**src/rtl/uart_pkg.sv**
```systemverilog
// Shared types and helpers for the UART blocks.
//   parity_e      : parity selection, decoded from the 2-bit parity_mode input
//   tx_state_e    : transmitter FSM states
//   bit_period()  : clock cycles per line bit (truncating integer divide)
//   decode_parity(): maps the raw 2-bit mode onto parity_e (11 behaves as none)
package uart_pkg;

  typedef enum logic [1:0] {
    PAR_NONE,
    PAR_EVEN,
    PAR_ODD
  } parity_e;

  typedef enum logic [2:0] {
    ST_IDLE,
    ST_START,
    ST_DATA,
    ST_PARITY,
    ST_STOP
  } tx_state_e;

  function automatic int unsigned bit_period(input int unsigned clk_freq,
                                             input int unsigned baud);
    return clk_freq / baud;
  endfunction

  function automatic parity_e decode_parity(input logic [1:0] mode);
    case (mode)
      2'b01:   return PAR_EVEN;
      2'b10:   return PAR_ODD;
      default: return PAR_NONE;
    endcase
  endfunction

endpackage

```
**src/rtl/uart_tx_fifo_sync_fifo.sv**
```systemverilog
// Synchronous single-clock FIFO with first-word fall-through read data.
// Shared with the receive path, so it carries no UART-specific logic.
//   clk, rst_n : clock, synchronous active-low reset (flushes pointers/count)
//   push/wdata : write request and data; ignored while full
//   pop/rdata  : read request; rdata always shows the head entry
//   count      : occupancy 0..DEPTH
//   full/empty : occupancy flags derived from the registered count
module sync_fifo #(
  parameter int unsigned WIDTH = 8,
  parameter int unsigned DEPTH = 16
) (
  input  logic                       clk,
  input  logic                       rst_n,
  input  logic                       push,
  input  logic [WIDTH-1:0]           wdata,
  input  logic                       pop,
  output logic [WIDTH-1:0]           rdata,
  output logic [$clog2(DEPTH+1)-1:0] count,
  output logic                       full,
  output logic                       empty
);

  localparam int PTR_W = $clog2(DEPTH);
  localparam int CNT_W = $clog2(DEPTH + 1);

  logic [WIDTH-1:0] mem [DEPTH];
  logic [PTR_W-1:0] wr_ptr;
  logic [PTR_W-1:0] rd_ptr;
  logic             push_ok;
  logic             pop_ok;

  assign full    = (count == CNT_W'(DEPTH));
  assign empty   = (count == '0);
  assign push_ok = push && !full;
  assign pop_ok  = pop && !empty;
  assign rdata   = mem[rd_ptr];

  // NOTE: storage is deliberately left out of reset; only pointers and count
  // define validity, and a resettable array would cost a flop-based memory.
  always_ff @(posedge clk) begin
    if (push_ok) mem[wr_ptr] <= wdata;
  end

  // NOTE: sequential state uses non-blocking assignments so every register
  // samples its pre-edge inputs regardless of statement order.
  always_ff @(posedge clk) begin
    if (!rst_n) begin
      wr_ptr <= '0;
      rd_ptr <= '0;
      count  <= '0;
    end else begin
      // DEPTH is a power of two, so pointer overflow is the modulo wrap.
      if (push_ok) wr_ptr <= wr_ptr + PTR_W'(1);
      if (pop_ok)  rd_ptr <= rd_ptr + PTR_W'(1);
      case ({push_ok, pop_ok})
        2'b10:   count <= count + CNT_W'(1);
        2'b01:   count <= count - CNT_W'(1);
        default: count <= count;
      endcase
    end
  end

endmodule

```
**src/rtl/uart_tx_fifo.sv**
```systemverilog
// UART transmitter fed by a DEPTH-entry FIFO.
//   clk, rst_n        : clock, synchronous active-low reset
//   s_data/s_valid    : upstream word and valid; accepted when s_ready is high
//   s_ready           : FIFO not full (registered count only)
//   parity_mode       : 00 none, 01 even, 10 odd, 11 none; latched per frame
//   two_stop          : 0 one stop bit, 1 two stop bits; latched per frame
//   tx                : serial line, idle high
//   busy              : high for every cycle of a frame
//   frame_done        : one-cycle pulse on the final stop-bit cycle
//   fifo_count        : FIFO occupancy
// All serial outputs are registered from the FSM's next-state values, so the
// line never has a combinational path from any input.
module uart_tx_fifo
  import uart_pkg::*;
#(
  parameter int unsigned CLK_FREQ  = 100_000_000,
  parameter int unsigned BAUD_RATE = 115200,
  parameter int unsigned DATA_BITS = 8,
  parameter int unsigned DEPTH     = 16
) (
  input  logic                       clk,
  input  logic                       rst_n,
  input  logic [DATA_BITS-1:0]       s_data,
  input  logic                       s_valid,
  output logic                       s_ready,
  input  logic [1:0]                 parity_mode,
  input  logic                       two_stop,
  output logic                       tx,
  output logic                       busy,
  output logic                       frame_done,
  output logic [$clog2(DEPTH+1)-1:0] fifo_count
);

  localparam int unsigned BIT_PERIOD = bit_period(CLK_FREQ, BAUD_RATE);
  localparam int TMR_W = (BIT_PERIOD > 1) ? $clog2(BIT_PERIOD) : 1;
  localparam int IDX_W = $clog2(DATA_BITS);
  localparam logic [TMR_W-1:0] TMR_LAST = TMR_W'(BIT_PERIOD - 1);
  localparam logic [IDX_W-1:0] IDX_LAST = IDX_W'(DATA_BITS - 1);

  if (DATA_BITS < 5 || DATA_BITS > 9) begin : g_bad_data_bits
    $error("uart_tx_fifo: DATA_BITS must be within 5..9");
  end
  if (DEPTH < 2 || (DEPTH & (DEPTH - 1)) != 0) begin : g_bad_depth
    $error("uart_tx_fifo: DEPTH must be a power of two >= 2");
  end
  if (BIT_PERIOD < 2) begin : g_bad_bit_period
    $error("uart_tx_fifo: CLK_FREQ / BAUD_RATE must be >= 2");
  end

  logic                 fifo_full;
  logic                 fifo_empty;
  logic [DATA_BITS-1:0] fifo_data;
  logic                 push;
  logic                 pop;

  assign s_ready = !fifo_full;
  assign push    = s_valid && !fifo_full;

  sync_fifo #(
    .WIDTH (DATA_BITS),
    .DEPTH (DEPTH)
  ) u_fifo (
    .clk   (clk),
    .rst_n (rst_n),
    .push  (push),
    .wdata (s_data),
    .pop   (pop),
    .rdata (fifo_data),
    .count (fifo_count),
    .full  (fifo_full),
    .empty (fifo_empty)
  );

  tx_state_e            state_q,    state_n;
  logic [TMR_W-1:0]     timer_q,    timer_n;
  logic [IDX_W-1:0]     idx_q,      idx_n;
  logic [DATA_BITS-1:0] shift_q,    shift_n;
  parity_e              par_mode_q, par_mode_n;
  logic                 par_bit_q,  par_bit_n;
  logic                 two_q,      two_n;
  logic                 stop2_q,    stop2_n;   // set while sending the second stop bit
  logic                 tx_n;
  logic                 busy_n;
  logic                 done_n;
  logic                 bit_end;

  assign bit_end = (timer_q == TMR_LAST);

  // NOTE: every variable driven here gets a default first, so no path through
  // the case statements can leave one unassigned and infer a latch.
  always_comb begin
    state_n    = state_q;
    timer_n    = timer_q;
    idx_n      = idx_q;
    shift_n    = shift_q;
    par_mode_n = par_mode_q;
    par_bit_n  = par_bit_q;
    two_n      = two_q;
    stop2_n    = stop2_q;
    pop        = 1'b0;

    unique case (state_q)
      ST_IDLE: begin
        if (!fifo_empty) begin
          pop        = 1'b1;
          shift_n    = fifo_data;
          par_mode_n = decode_parity(parity_mode);
          // Parity is fixed at load time because the shift register is
          // consumed while the data bits go out.
          par_bit_n  = (^fifo_data) ^ (decode_parity(parity_mode) == PAR_ODD);
          two_n      = two_stop;
          timer_n    = '0;
          state_n    = ST_START;
        end
      end
      ST_START: begin
        if (bit_end) begin
          timer_n = '0;
          idx_n   = '0;
          state_n = ST_DATA;
        end else begin
          timer_n = timer_q + TMR_W'(1);
        end
      end
      ST_DATA: begin
        if (bit_end) begin
          timer_n = '0;
          shift_n = shift_q >> 1;
          if (idx_q == IDX_LAST) begin
            stop2_n = 1'b0;
            state_n = (par_mode_q == PAR_NONE) ? ST_STOP : ST_PARITY;
          end else begin
            idx_n = idx_q + IDX_W'(1);
          end
        end else begin
          timer_n = timer_q + TMR_W'(1);
        end
      end
      ST_PARITY: begin
        if (bit_end) begin
          timer_n = '0;
          stop2_n = 1'b0;
          state_n = ST_STOP;
        end else begin
          timer_n = timer_q + TMR_W'(1);
        end
      end
      ST_STOP: begin
        if (bit_end) begin
          timer_n = '0;
          if (two_q && !stop2_q) stop2_n = 1'b1;
          else                   state_n = ST_IDLE;
        end else begin
          timer_n = timer_q + TMR_W'(1);
        end
      end
      default: state_n = ST_IDLE;
    endcase

    // Outputs are decoded from next-state values and then registered, so the
    // pin shows the level belonging to the state the FSM is in.
    case (state_n)
      ST_START:  tx_n = 1'b0;
      ST_DATA:   tx_n = shift_n[0];
      ST_PARITY: tx_n = par_bit_n;
      default:   tx_n = 1'b1;
    endcase
    busy_n = (state_n != ST_IDLE);
    done_n = (state_n == ST_STOP) && (timer_n == TMR_LAST) && (!two_n || stop2_n);
  end

  always_ff @(posedge clk) begin
    if (!rst_n) begin
      state_q    <= ST_IDLE;
      timer_q    <= '0;
      idx_q      <= '0;
      shift_q    <= '0;
      par_mode_q <= PAR_NONE;
      par_bit_q  <= 1'b0;
      two_q      <= 1'b0;
      stop2_q    <= 1'b0;
      tx         <= 1'b1;
      busy       <= 1'b0;
      frame_done <= 1'b0;
    end else begin
      state_q    <= state_n;
      timer_q    <= timer_n;
      idx_q      <= idx_n;
      shift_q    <= shift_n;
      par_mode_q <= par_mode_n;
      par_bit_q  <= par_bit_n;
      two_q      <= two_n;
      stop2_q    <= stop2_n;
      tx         <= tx_n;
      busy       <= busy_n;
      frame_done <= done_n;
    end
  end

endmodule

```
**config.mk**
```make
export PLATFORM = asap7
export DESIGN_NAME = uart_tx_fifo
export DESIGN_NICKNAME = d
export VERILOG_FILES = /design/src/rtl/uart_pkg.sv /design/src/rtl/uart_tx_fifo_sync_fifo.sv /design/src/rtl/uart_tx_fifo.sv
export SDC_FILE = /design/constraint.sdc
export NUM_CORES = 1
export LEC_CHECK = 0
export BUFFER_PORTS_ARGS = -buffer_cell BUFx2_ASAP7_75t_R
export CAP_MARGIN = 10
export CELL_PAD_IN_SITES_DETAIL_PLACEMENT = 0
export CELL_PAD_IN_SITES_GLOBAL_PLACEMENT = 2
export CORE_ASPECT_RATIO = 1.25
export CORE_MARGIN = 2
export CORE_UTILIZATION = 45
export CORNER = WC
export DETAILED_ROUTE_END_ITERATION = 6
export GPL_ROUTABILITY_DRIVEN = 0
export PLACE_DENSITY = 0.95
export SYNTH_ARGS = -nofsm -noshare
export SYNTH_HDL_FRONTEND = slang
export SYNTH_SLANG_ARGS = --single-unit
```
**constraint.sdc**
```tcl
# times in ps, capacitances in fF
create_clock -name clk -period 1423 [get_ports clk]
set_input_delay 142.3 -clock clk [delete_from_list [all_inputs] [get_ports clk]]
set_output_delay 142.3 -clock clk [all_outputs]
set_load 2 [all_outputs]
```
==> out/metrics.csv, run 1 <==
metric,value,unit
path_clk_slew,27,ps
slowest_stage,DFFHQNx3,
hold_start,rst_n,
min_path_type,primary input to flop,
grtUsageTotal,0.0640,
worstSetupPathType,flop to flop,
synthSimpleGateAreaFrac,0.253,
path_buf_inv,1,
fp.dieW,18.8,µm
grt_max_degree,64,
worst_slew_pin_slew,266,ps
async_flop_share,0,
synth_comb_area_leader,simple AND/OR/NAND/NOR gates,
drt-initial-drc-count,184,
setup_violations,0,
cp-end-kind,flop,
fin_tns_setup,0,ps
synth.distinct_cells,38,
path_delay_family,simple AND/OR/NAND/NOR gates,
core-area,271,µm²
post_cts_resized,0,
design_area,130,µm²
clockRootBuffer,BUFx4,
grt_pass1_wl,3550,µm
slew_violations,0,
synth_seq_cells,177,
rsz0062_at_grt,false,
place_area,124,µm²
clk_path_buf_depth,2,
timing.final.crit_share,0.521,
vdd_ir_drop_max,1.15,mV
die_height,22.5,µm
slew_headroom,0.168,
start_kind,flop,
layout_commonest_cell,DFFHQNx1,
postCtsHoldBufs,0,
ioPinCount,23,
routed-wl-m4,107,µm
yosys_warnings,1,
status,finished clean,
grt_pass1_vias,7029,
fin_ws,681,ps
cts_buffers,17,
via_per_inst,7.11,
synthCells,990,
synth.top_cell.area_share,0.417,
synth_fa_ha_area_frac,0.00330,
overflow,0,
cts_tree,built,
p_per_area,3520,nW/µm²
yosysSeqAreaShare,0.417,
synth_area_leaders,"DFFHQNx1, NOR2x1, AO21x1",
drc,0,
pre_cts_slack,688,ps
cts.sink_count,177,
cp.arrival,845,ps
cpPeakStageDelay,169,ps
whs,61.9,ps
avgSynthCellArea,0.125,µm²
ys.flop_type,DFFHQNx1,
maxCapViolations,0,
cp.required,1526,ps
routedWlPerCell,2.04,µm
n_fill_cell,1411,
cts_setup_buffers,0,
route.final.wire_length,2270,µm
dr.pass1.iters,3,
skew,10.2,ps
timing.fmax,1350,MHz
syn_area,124,µm²
synth_compound_area_frac,0.227,
crit_path_cell_trace,BUFx2 > NAND2x1 > OA211x2 > OR3x1 > AND3x1 > NOR2x1 > XNOR2x2 > XNOR2x2 > AND3x1 > OA31x2,
min_period,742,ps
die-area,424,µm²
io_buffers,22,
m2_length,940,µm
num_antenna_cells,0,
synth_area_leader_cell,DFFHQNx1,
placedCellCount,1082,
p_leak,1530,nW
htreeDepth,4,
worstSkewPairLatency,129,ps
hold_viol_final,0,
drive_gt1_frac,0.224,
synth-xor-area-share,0.0211,
dp_hpwl,1560,µm
via_count,7925,
worstPathMaxFanout,38,
final_antenna_net_count,0,
rows,68,
synth_fp_nets,1006,
initial_core_util,0.457,
dr_wl_m3,1200,µm
layout_common_cells,"DFFHQNx1, NOR2x1, AO21x1",
area_growth,5.23,%
layout.cells.non_filler,1114,
nNetsFinal,981,
==> metrics by stage <==
| stage | util | total power, W |
|---|---|---|
| after global routing | 0.481 | 0.000472 |
| after detailed placement | 0.459 | 0.000358 |
| after floorplan | - | 0.000344 |
| after global placement | 0.459 | 0.000357 |
| after CTS | 0.481 | 0.000459 |
| final | 0.481 | 0.000458 |
==> registers in the layout, indices dropped and copies added (netlist names), 2 cells and up, named ones only <==
name and cells:
u_fifo.mem 128, timer_q 10, shift_q 8, u_fifo.count 5
u_fifo.rd_ptr 4, u_fifo.wr_ptr 4, idx_q 3, state_q 3
par_mode_q 2
==> worst paths after layout <==
path                 to  slack [ps]  depth (start not counted)
max           par_bit_q         681                         10
max reg2reg   par_bit_q         681                         10
min reg2reg    idx_q[2]          84                          1
min          shift_q[3]          62                          2
==> cell families after synthesis <==
family          after synthesis
simple gates                349
compound gates              277
flops                       177
buf+inv                     169
xor+xnor                     16
fa+ha+maj                     2
==> cell usage after synthesis (all sizes together) (5+ instances only) <==
library cell / n
NOR2: 154
AND4: 12
AND2: 31
AND3: 24
OAI21: 9
XNOR2: 14
OR2: 8
INV: 100
DFFHQN: 177
OA21: 21
BUF: 69
OA33: 8
AO32: 5
OR3: 26
AO21: 151
NAND2: 85
OA211: 69
AOI21: 8
==> power by group <==
group | internal [W] | switching [W] | total [W] | leakage [nW]
clock | 0.0000577 | 0.0000462 | 0.000104 | 115
combinational | 0.0000941 | 0.0000787 | 0.000174 | 859
sequential | 0.000158 | 0.0000218 | 0.000180 | 551
==> cell type report <==
type                       count  area (µm²)  share of cell area
tap                          136        3.97              0.0305
inverter                     100        4.39              0.0337
clock inverter                10        1.24             0.00952
sequential                   177        51.7               0.397
timing repair buffer          25        1.87              0.0143
clock buffer                  22        4.68              0.0359
multi-input combinational    644        62.4               0.479
==> layer usage <==
| layer | GRT usage | part of all wire | vias up |
|---|---|---|---|
| M7 | 0 | 0 | - |
| M6 | 0 | 0 | 0 |
| M5 | 0.0127 | 0.012 | 0 |
| M4 | 0.0147 | 0.047 | 31 |
| M3 | 0.140 | 0.53 | 253 |
| M2 | 0.140 | 0.41 | 4407 |
| M1 | - | - | 3234 |
(Power assumes the default switching activity.)
==> inputs of run 2 (changes only) <==
Settings changed: CORE_UTILIZATION 45 to 38, PLACE_DENSITY 0.95 to 0.86.
Clock period 1423 ps to 650 ps, I/O delays scaled along.
==> run 2 against run 1 <==
Effect of this change: sequential share of layout area shrank 0.90 points; global-route usage down 0.37 points; power rose by 130%; combinational power is 130% higher; sequential power is 110% higher.
==> out/metrics.csv, run 2 (synthesized netlist as in run 1, its figures left out) <==
metric,value,unit,change
routedWlPerCell,2.13,µm,was 2.04 µm
path_clk_slew,28,ps,was 27 ps
area_growth,7.68,%,was 5.23%
start_kind,flop,,unchanged
worst_slew_pin_slew,240,ps,was 266 ps
cts_tree,built,,unchanged
internal_power,0.000705,W,was 0.000310 W
slew_violations,0,,unchanged
largest_register_ffs,128,,unchanged
grt_max_degree,35,,was 64
skew,9.13,ps,was 10.2 ps
final-seq-area,51.7,µm²,unchanged
crit_path_end,par_bit_q,,unchanged
die_height,24.2,µm,was 22.5 µm
core-area,320,µm²,was 271 µm²
layout.cells.non_filler,1147,,"was 1,114"
overflow,0,,unchanged
min_period,628,ps,was 742 ps
dp_hpwl,1690,µm,was 1560 µm
place_area,126,µm²,was 124 µm²
cp.arrival,732,ps,was 845 ps
maxCapViolations,0,,unchanged
cts_buffers,17,,unchanged
grt_pass1_vias,7300,,"was 7,029"
via_count,8036,,"was 7,925"
p_switching,0.000327,W,was 0.000147 W
cp.required,754,ps,was 1526 ps
htreeDepth,4,,unchanged
timing.final.crit_share,0.967,,was 0.521
p_per_area,7760,nW/µm²,was 3520 nW/µm²
fin_tns_setup,0,ps,unchanged
p_leak,1580,nW,was 1530 nW
via_per_inst,7.01,,was 7.11
dr.pass1.iters,4,,was 3
multi_input_area,62.4,µm²,unchanged
final_antenna_net_count,0,,unchanged
n_fill_cell,1624,,"was 1,411"
drt-initial-drc-count,195,,was 184
final_util,0.416,,was 0.481
clk_path_buf_depth,2,,unchanged
worstSetupPathType,flop to flop,,unchanged
fp.dieW,20.1,µm,was 18.8 µm
ioPinCount,23,,unchanged
p_seq_frac,0.375,,was 0.393
status,finished clean,,unchanged
cp-end-kind,flop,,unchanged
rr_worst_depth,9,,was 10
timing.fmax,1590,MHz,was 1350 MHz
layout_common_cells,"DFFHQNx1, NOR2x1, AO21x1",,unchanged
clockRootBuffer,BUFx4,,unchanged
design_area,133,µm²,was 130 µm²
worstSkewPairLatency,127,ps,was 129 ps
initial_core_util,0.386,,was 0.457
rsz0062_at_grt,false,,unchanged
placedCellCount,1113,,"was 1,082"
worstPathMaxFanout,29,,was 38
layout_commonest_cell,DFFHQNx1,,unchanged
hold_viol_final,0,,unchanged
slew_headroom,0.251,,was 0.168
min_path_type,primary input to flop,,unchanged
drive_gt1_frac,0.241,,was 0.224
grtUsageTotal,0.0602,,was 0.0640
route.final.wire_length,2440,µm,was 2270 µm
cts_setup_buffers,0,,unchanged
p_comb_frac,0.386,,was 0.379
nNetsFinal,1002,,was 981
drc,0,,unchanged
largest_registers,"u_fifo.mem: 128 flops, timer_q: 10 flops, shift_q: 8 flops",,unchanged
cts.sink_count,177,,unchanged
io_buffers,22,,unchanged
reg2reg_to,par_bit_q,,unchanged
die-area,487,µm²,was 424 µm²
top_register,u_fifo.mem,,unchanged
power,0.00103,W,was 0.000458 W
rows,74,,was 68
num_antenna_cells,0,,unchanged
setup_violations,0,,unchanged
p_clk_frac,0.240,,was 0.227
grt_pass1_wl,3790,µm,was 3550 µm
rrSetupSlack,22,ps,was 681 ps
vdd_ir_drop_max,3.11,mV,was 1.15 mV
p_sw_frac,0.317,,was 0.320
[run 2: worst min path at each step]
stage	startpoint	to	cells after the start
2_1_floorplan	rst_n	timer_q[9]	1
3_3_place_gp	idx_q[2]	idx_q[2]	1
3_5_place_dp	idx_q[2]	idx_q[2]	1
4_1_cts	s_data[6]	u_fifo.mem[15][6]	2
5_1_grt	s_data[6]	u_fifo.mem[15][6]	2
6_report	s_data[6]	u_fifo.mem[0][6]	2
[run 2: power by group through the flow]
stage	combinational [W]	sequential, W	clock (W)
3_3_place_gp	0.000397	0.000396	0
4_1_cts	0.000400	0.000387	0.000251
5_1_grt	0.000419	0.000391	0.000259
3_5_place_dp	0.000398	0.000396	0
6_report	0.000398	0.000387	0.000248
2_1_floorplan	0.000365	0.000386	0
[run 2: final cells by class]
| cell class | count | share of cell area |
|---|---|---|
| Multi-Input combinational cell | 644 | 0.468 |
| Inverter | 100 | 0.0330 |
| Timing Repair Buffer | 46 | 0.0280 |
| Clock inverter | 8 | 0.00974 |
| Tap cell | 148 | 0.0324 |
| Sequential cell | 177 | 0.388 |
| Clock buffer | 24 | 0.0407 |
[run 2: per-layer routing]
metal  global-route usage  wire length, µm  part of all wire  up-vias
M3                  0.130             1260              0.52      261
M6                      0                0                 0        0
M4                 0.0144              127             0.052       38
M2                  0.134             1020              0.42     4460
M7                      0                0                 0        -
M5                 0.0116               33             0.014        0
M1                      -                -                 -     3277
[run 2: repair_timing]
item,in CTS,in global routing
hold endpoints to repair,1,0
endpoints found under the setup margin,0,1
gates resized for setup,0,1
hold buffers,2,0
[run 2: critical path, cell delays in order, from the launching register on]
cell	delay, ps
DFFHQNx3	148
BUFx6f	62
OA211x2	74
OA33x2	57
AND2x2	37
XOR2x2	52
XNOR2x1	35
XNOR2x1	42
AND3x1	43
OA31x2	39
[run 2: stage by stage]
stage               hold slack, ps  setup slack [ps]
finish                        6.20              21.5
global route                 0.345              15.5
global placement              83.8              19.0
floorplan                     72.7              91.6
CTS                           4.40              6.25
detailed placement            84.9              8.07
==> inputs of run 3 (changes only) <==
Settings changed: RECOVER_POWER from default to 100.
==> run 3 against run 2 <==
Effect of this change: sequential power about the same; count of clock-buffer cells in the layout stayed put; register-to-register slack about the same; critical path depth is the same; power barely moved; final area hardly changed; clock power barely moved; routed wire length is the same; clock skew did not move; highest routed layer unchanged.
==> out/metrics.csv, run 3 (synthesized netlist as in run 1, its figures left out) <==
metric,value,unit,change
status,finished clean,,unchanged
min_period,628,ps,about the same
drive_gt1_frac,0.239,,was 0.241
final_antenna_net_count,0,,unchanged
route.final.wire_length,2440,µm,unchanged
vdd_ir_drop_max,3.11,mV,about the same
cts.sink_count,177,,unchanged
cts_buffers,17,,unchanged
drt-initial-drc-count,195,,unchanged
skew,9.13,ps,unchanged
overflow,0,,unchanged
cp-end-kind,flop,,unchanged
rr_worst_depth,9,,unchanged
p_per_area,7760,nW/µm²,about the same
cp_common_cell,XNOR2x1,,unchanged
crit_path_cell_trace,BUFx6f > OA211x2 > OA33x2 > AND2x2 > XOR2x2 > XNOR2x1 > XNOR2x1 > AND3x1 > OA31x2,,unchanged
path_depth,9,,unchanged
htreeDepth,4,,unchanged
placedCellCount,1113,,unchanged
timing.final.crit_share,0.967,,about the same
clk_path_buf_depth,2,,unchanged
slew_violations,0,,unchanged
die-area,487,µm²,unchanged
multi_input_area,62.4,µm²,about the same
routedWlPerCell,2.13,µm,unchanged
grtUsageTotal,0.0602,,unchanged
top_register,u_fifo.mem,,unchanged
layout_common_cells,"DFFHQNx1, NOR2x1, AO21x1",,unchanged
drc,0,,unchanged
setup_violations,0,,unchanged
area_growth,7.66,%,was 7.68%
worstSkewPairLatency,127,ps,about the same
min_path_type,primary input to flop,,unchanged
initial_core_util,0.386,,unchanged
core-area,320,µm²,unchanged
nNetsFinal,1002,,unchanged
maxCapViolations,0,,unchanged
layout_commonest_cell,DFFHQNx1,,unchanged
die_height,24.2,µm,unchanged
dr.pass1.iters,4,,unchanged
cp.required,754,ps,about the same
power,0.00103,W,about the same
via_per_inst,7.01,,about the same
n_fill_cell,1623,,"was 1,624"
grt_max_degree,35,,unchanged
cpPeakStageDelay,148,ps,about the same
worstSetupPathType,flop to flop,,unchanged
path_delay_family,compound AO/OA/AOI/OAI gates,,unchanged
fp.dieW,20.1,µm,unchanged
grt_pass1_vias,7300,,unchanged
timing.fmax,1590,MHz,about the same
layout.cells.non_filler,1147,,unchanged
ioPinCount,23,,unchanged
grt_pass1_wl,3790,µm,unchanged
num_antenna_cells,0,,unchanged
worst_slew_pin_slew,240,ps,unchanged
hold_viol_final,0,,unchanged
fin_tns_setup,0,ps,unchanged
largest_register_ffs,128,,unchanged
rsz0062_at_grt,false,,unchanged
path_clk_slew,28,ps,about the same
largest_registers,"u_fifo.mem: 128 flops, timer_q: 10 flops, shift_q: 8 flops",,unchanged
rows,74,,unchanged
io_buffers,22,,unchanged
final-seq-area,51.7,µm²,unchanged
cp.arrival,732,ps,about the same
cts_tree,built,,unchanged
min_path_cells,2,,unchanged
worstPathMaxFanout,29,,unchanged
clockRootBuffer,BUFx4,,unchanged
start_kind,flop,,unchanged
path_buf_inv,1,,unchanged
p_leak,1580,nW,about the same
via_count,8039,,"was 8,036"
slew_headroom,0.251,,unchanged
slowest_stage,DFFHQNx3,,unchanged
dp_hpwl,1690,µm,unchanged
-- run 3: changes by cell type in the layout (fill, tap and decap cells not counted) --
cell and delta:
AND3x1 +1, OR3x1 +1, AND3x2 -1, OR3x2 -1
-- run 3: final cells by class --
cell class | count | share of cell area
Multi-Input combinational cell | 644 | 0.468
Timing Repair Buffer | 46 | 0.0280
Tap cell | 148 | 0.0324
Clock inverter | 8 | 0.00974
Inverter | 100 | 0.0330
Sequential cell | 177 | 0.388
Clock buffer | 24 | 0.0407
-- run 3: metal layers --
metal | GRT usage | wire length (µm)
M7 | 0 | 0
M6 | 0 | 0
M5 | 0.0116 | 33
M4 | 0.0144 | 127
M3 | 0.130 | 1260
M2 | 0.134 | 1020
-- run 3: worst reg2reg max path: cells and delay by family (launching register included) --
| kind | cells | stage delay (ps) |
|---|---|---|
| AOI/OAI and AO/OA | 3 | 183 |
| and+or+nand+nor | 2 | 80 |
| xor gates and xnor gates | 3 | 130 |
| DFF | 1 | 148 |
| buffers and inverters | 1 | 66 |
-- run 3: worst paths after layout --
| kind | start | endpoint | slack, ps |
|---|---|---|---|
| max | flop | par_bit_q | 22 |
| min | s_data[6] | u_fifo.mem[0][6] | 6 |
| max reg2reg | flop | par_bit_q | 22 |
| min reg2reg | idx_q[2] | idx_q[2] | 84 |
-- run 3: timing repair --
| action | CTS | global route |
|---|---|---|
| setup buffers | 0 | 0 |
| hold endpoints to repair | 1 | 0 |
| endpoints found under the setup margin | 0 | 1 |
| hold buffers | 2 | 0 |
| resized for setup | 0 | 1 |
-- run 3: per-stage QoR --
stage	hold WS [ps]	worst slack (ps)	util	cell area (µm²)
floorplan	72.7	91.6	-	124
CTS	4.40	6.25	0.416	133
detailed placement	84.9	8.07	0.394	126
global placement	83.8	19.0	0.394	126
finish	6.20	21.5	0.416	133
global route	0.345	15.5	0.416	133
-- run 3: power by group --
group          total, W  switching (W)  internal [W]  leakage (nW)
clock          0.000248       0.000102      0.000145           129
sequential     0.000387      0.0000414      0.000345           551
combinational  0.000399       0.000184      0.000214           902
total           0.00103       0.000327      0.000705          1580
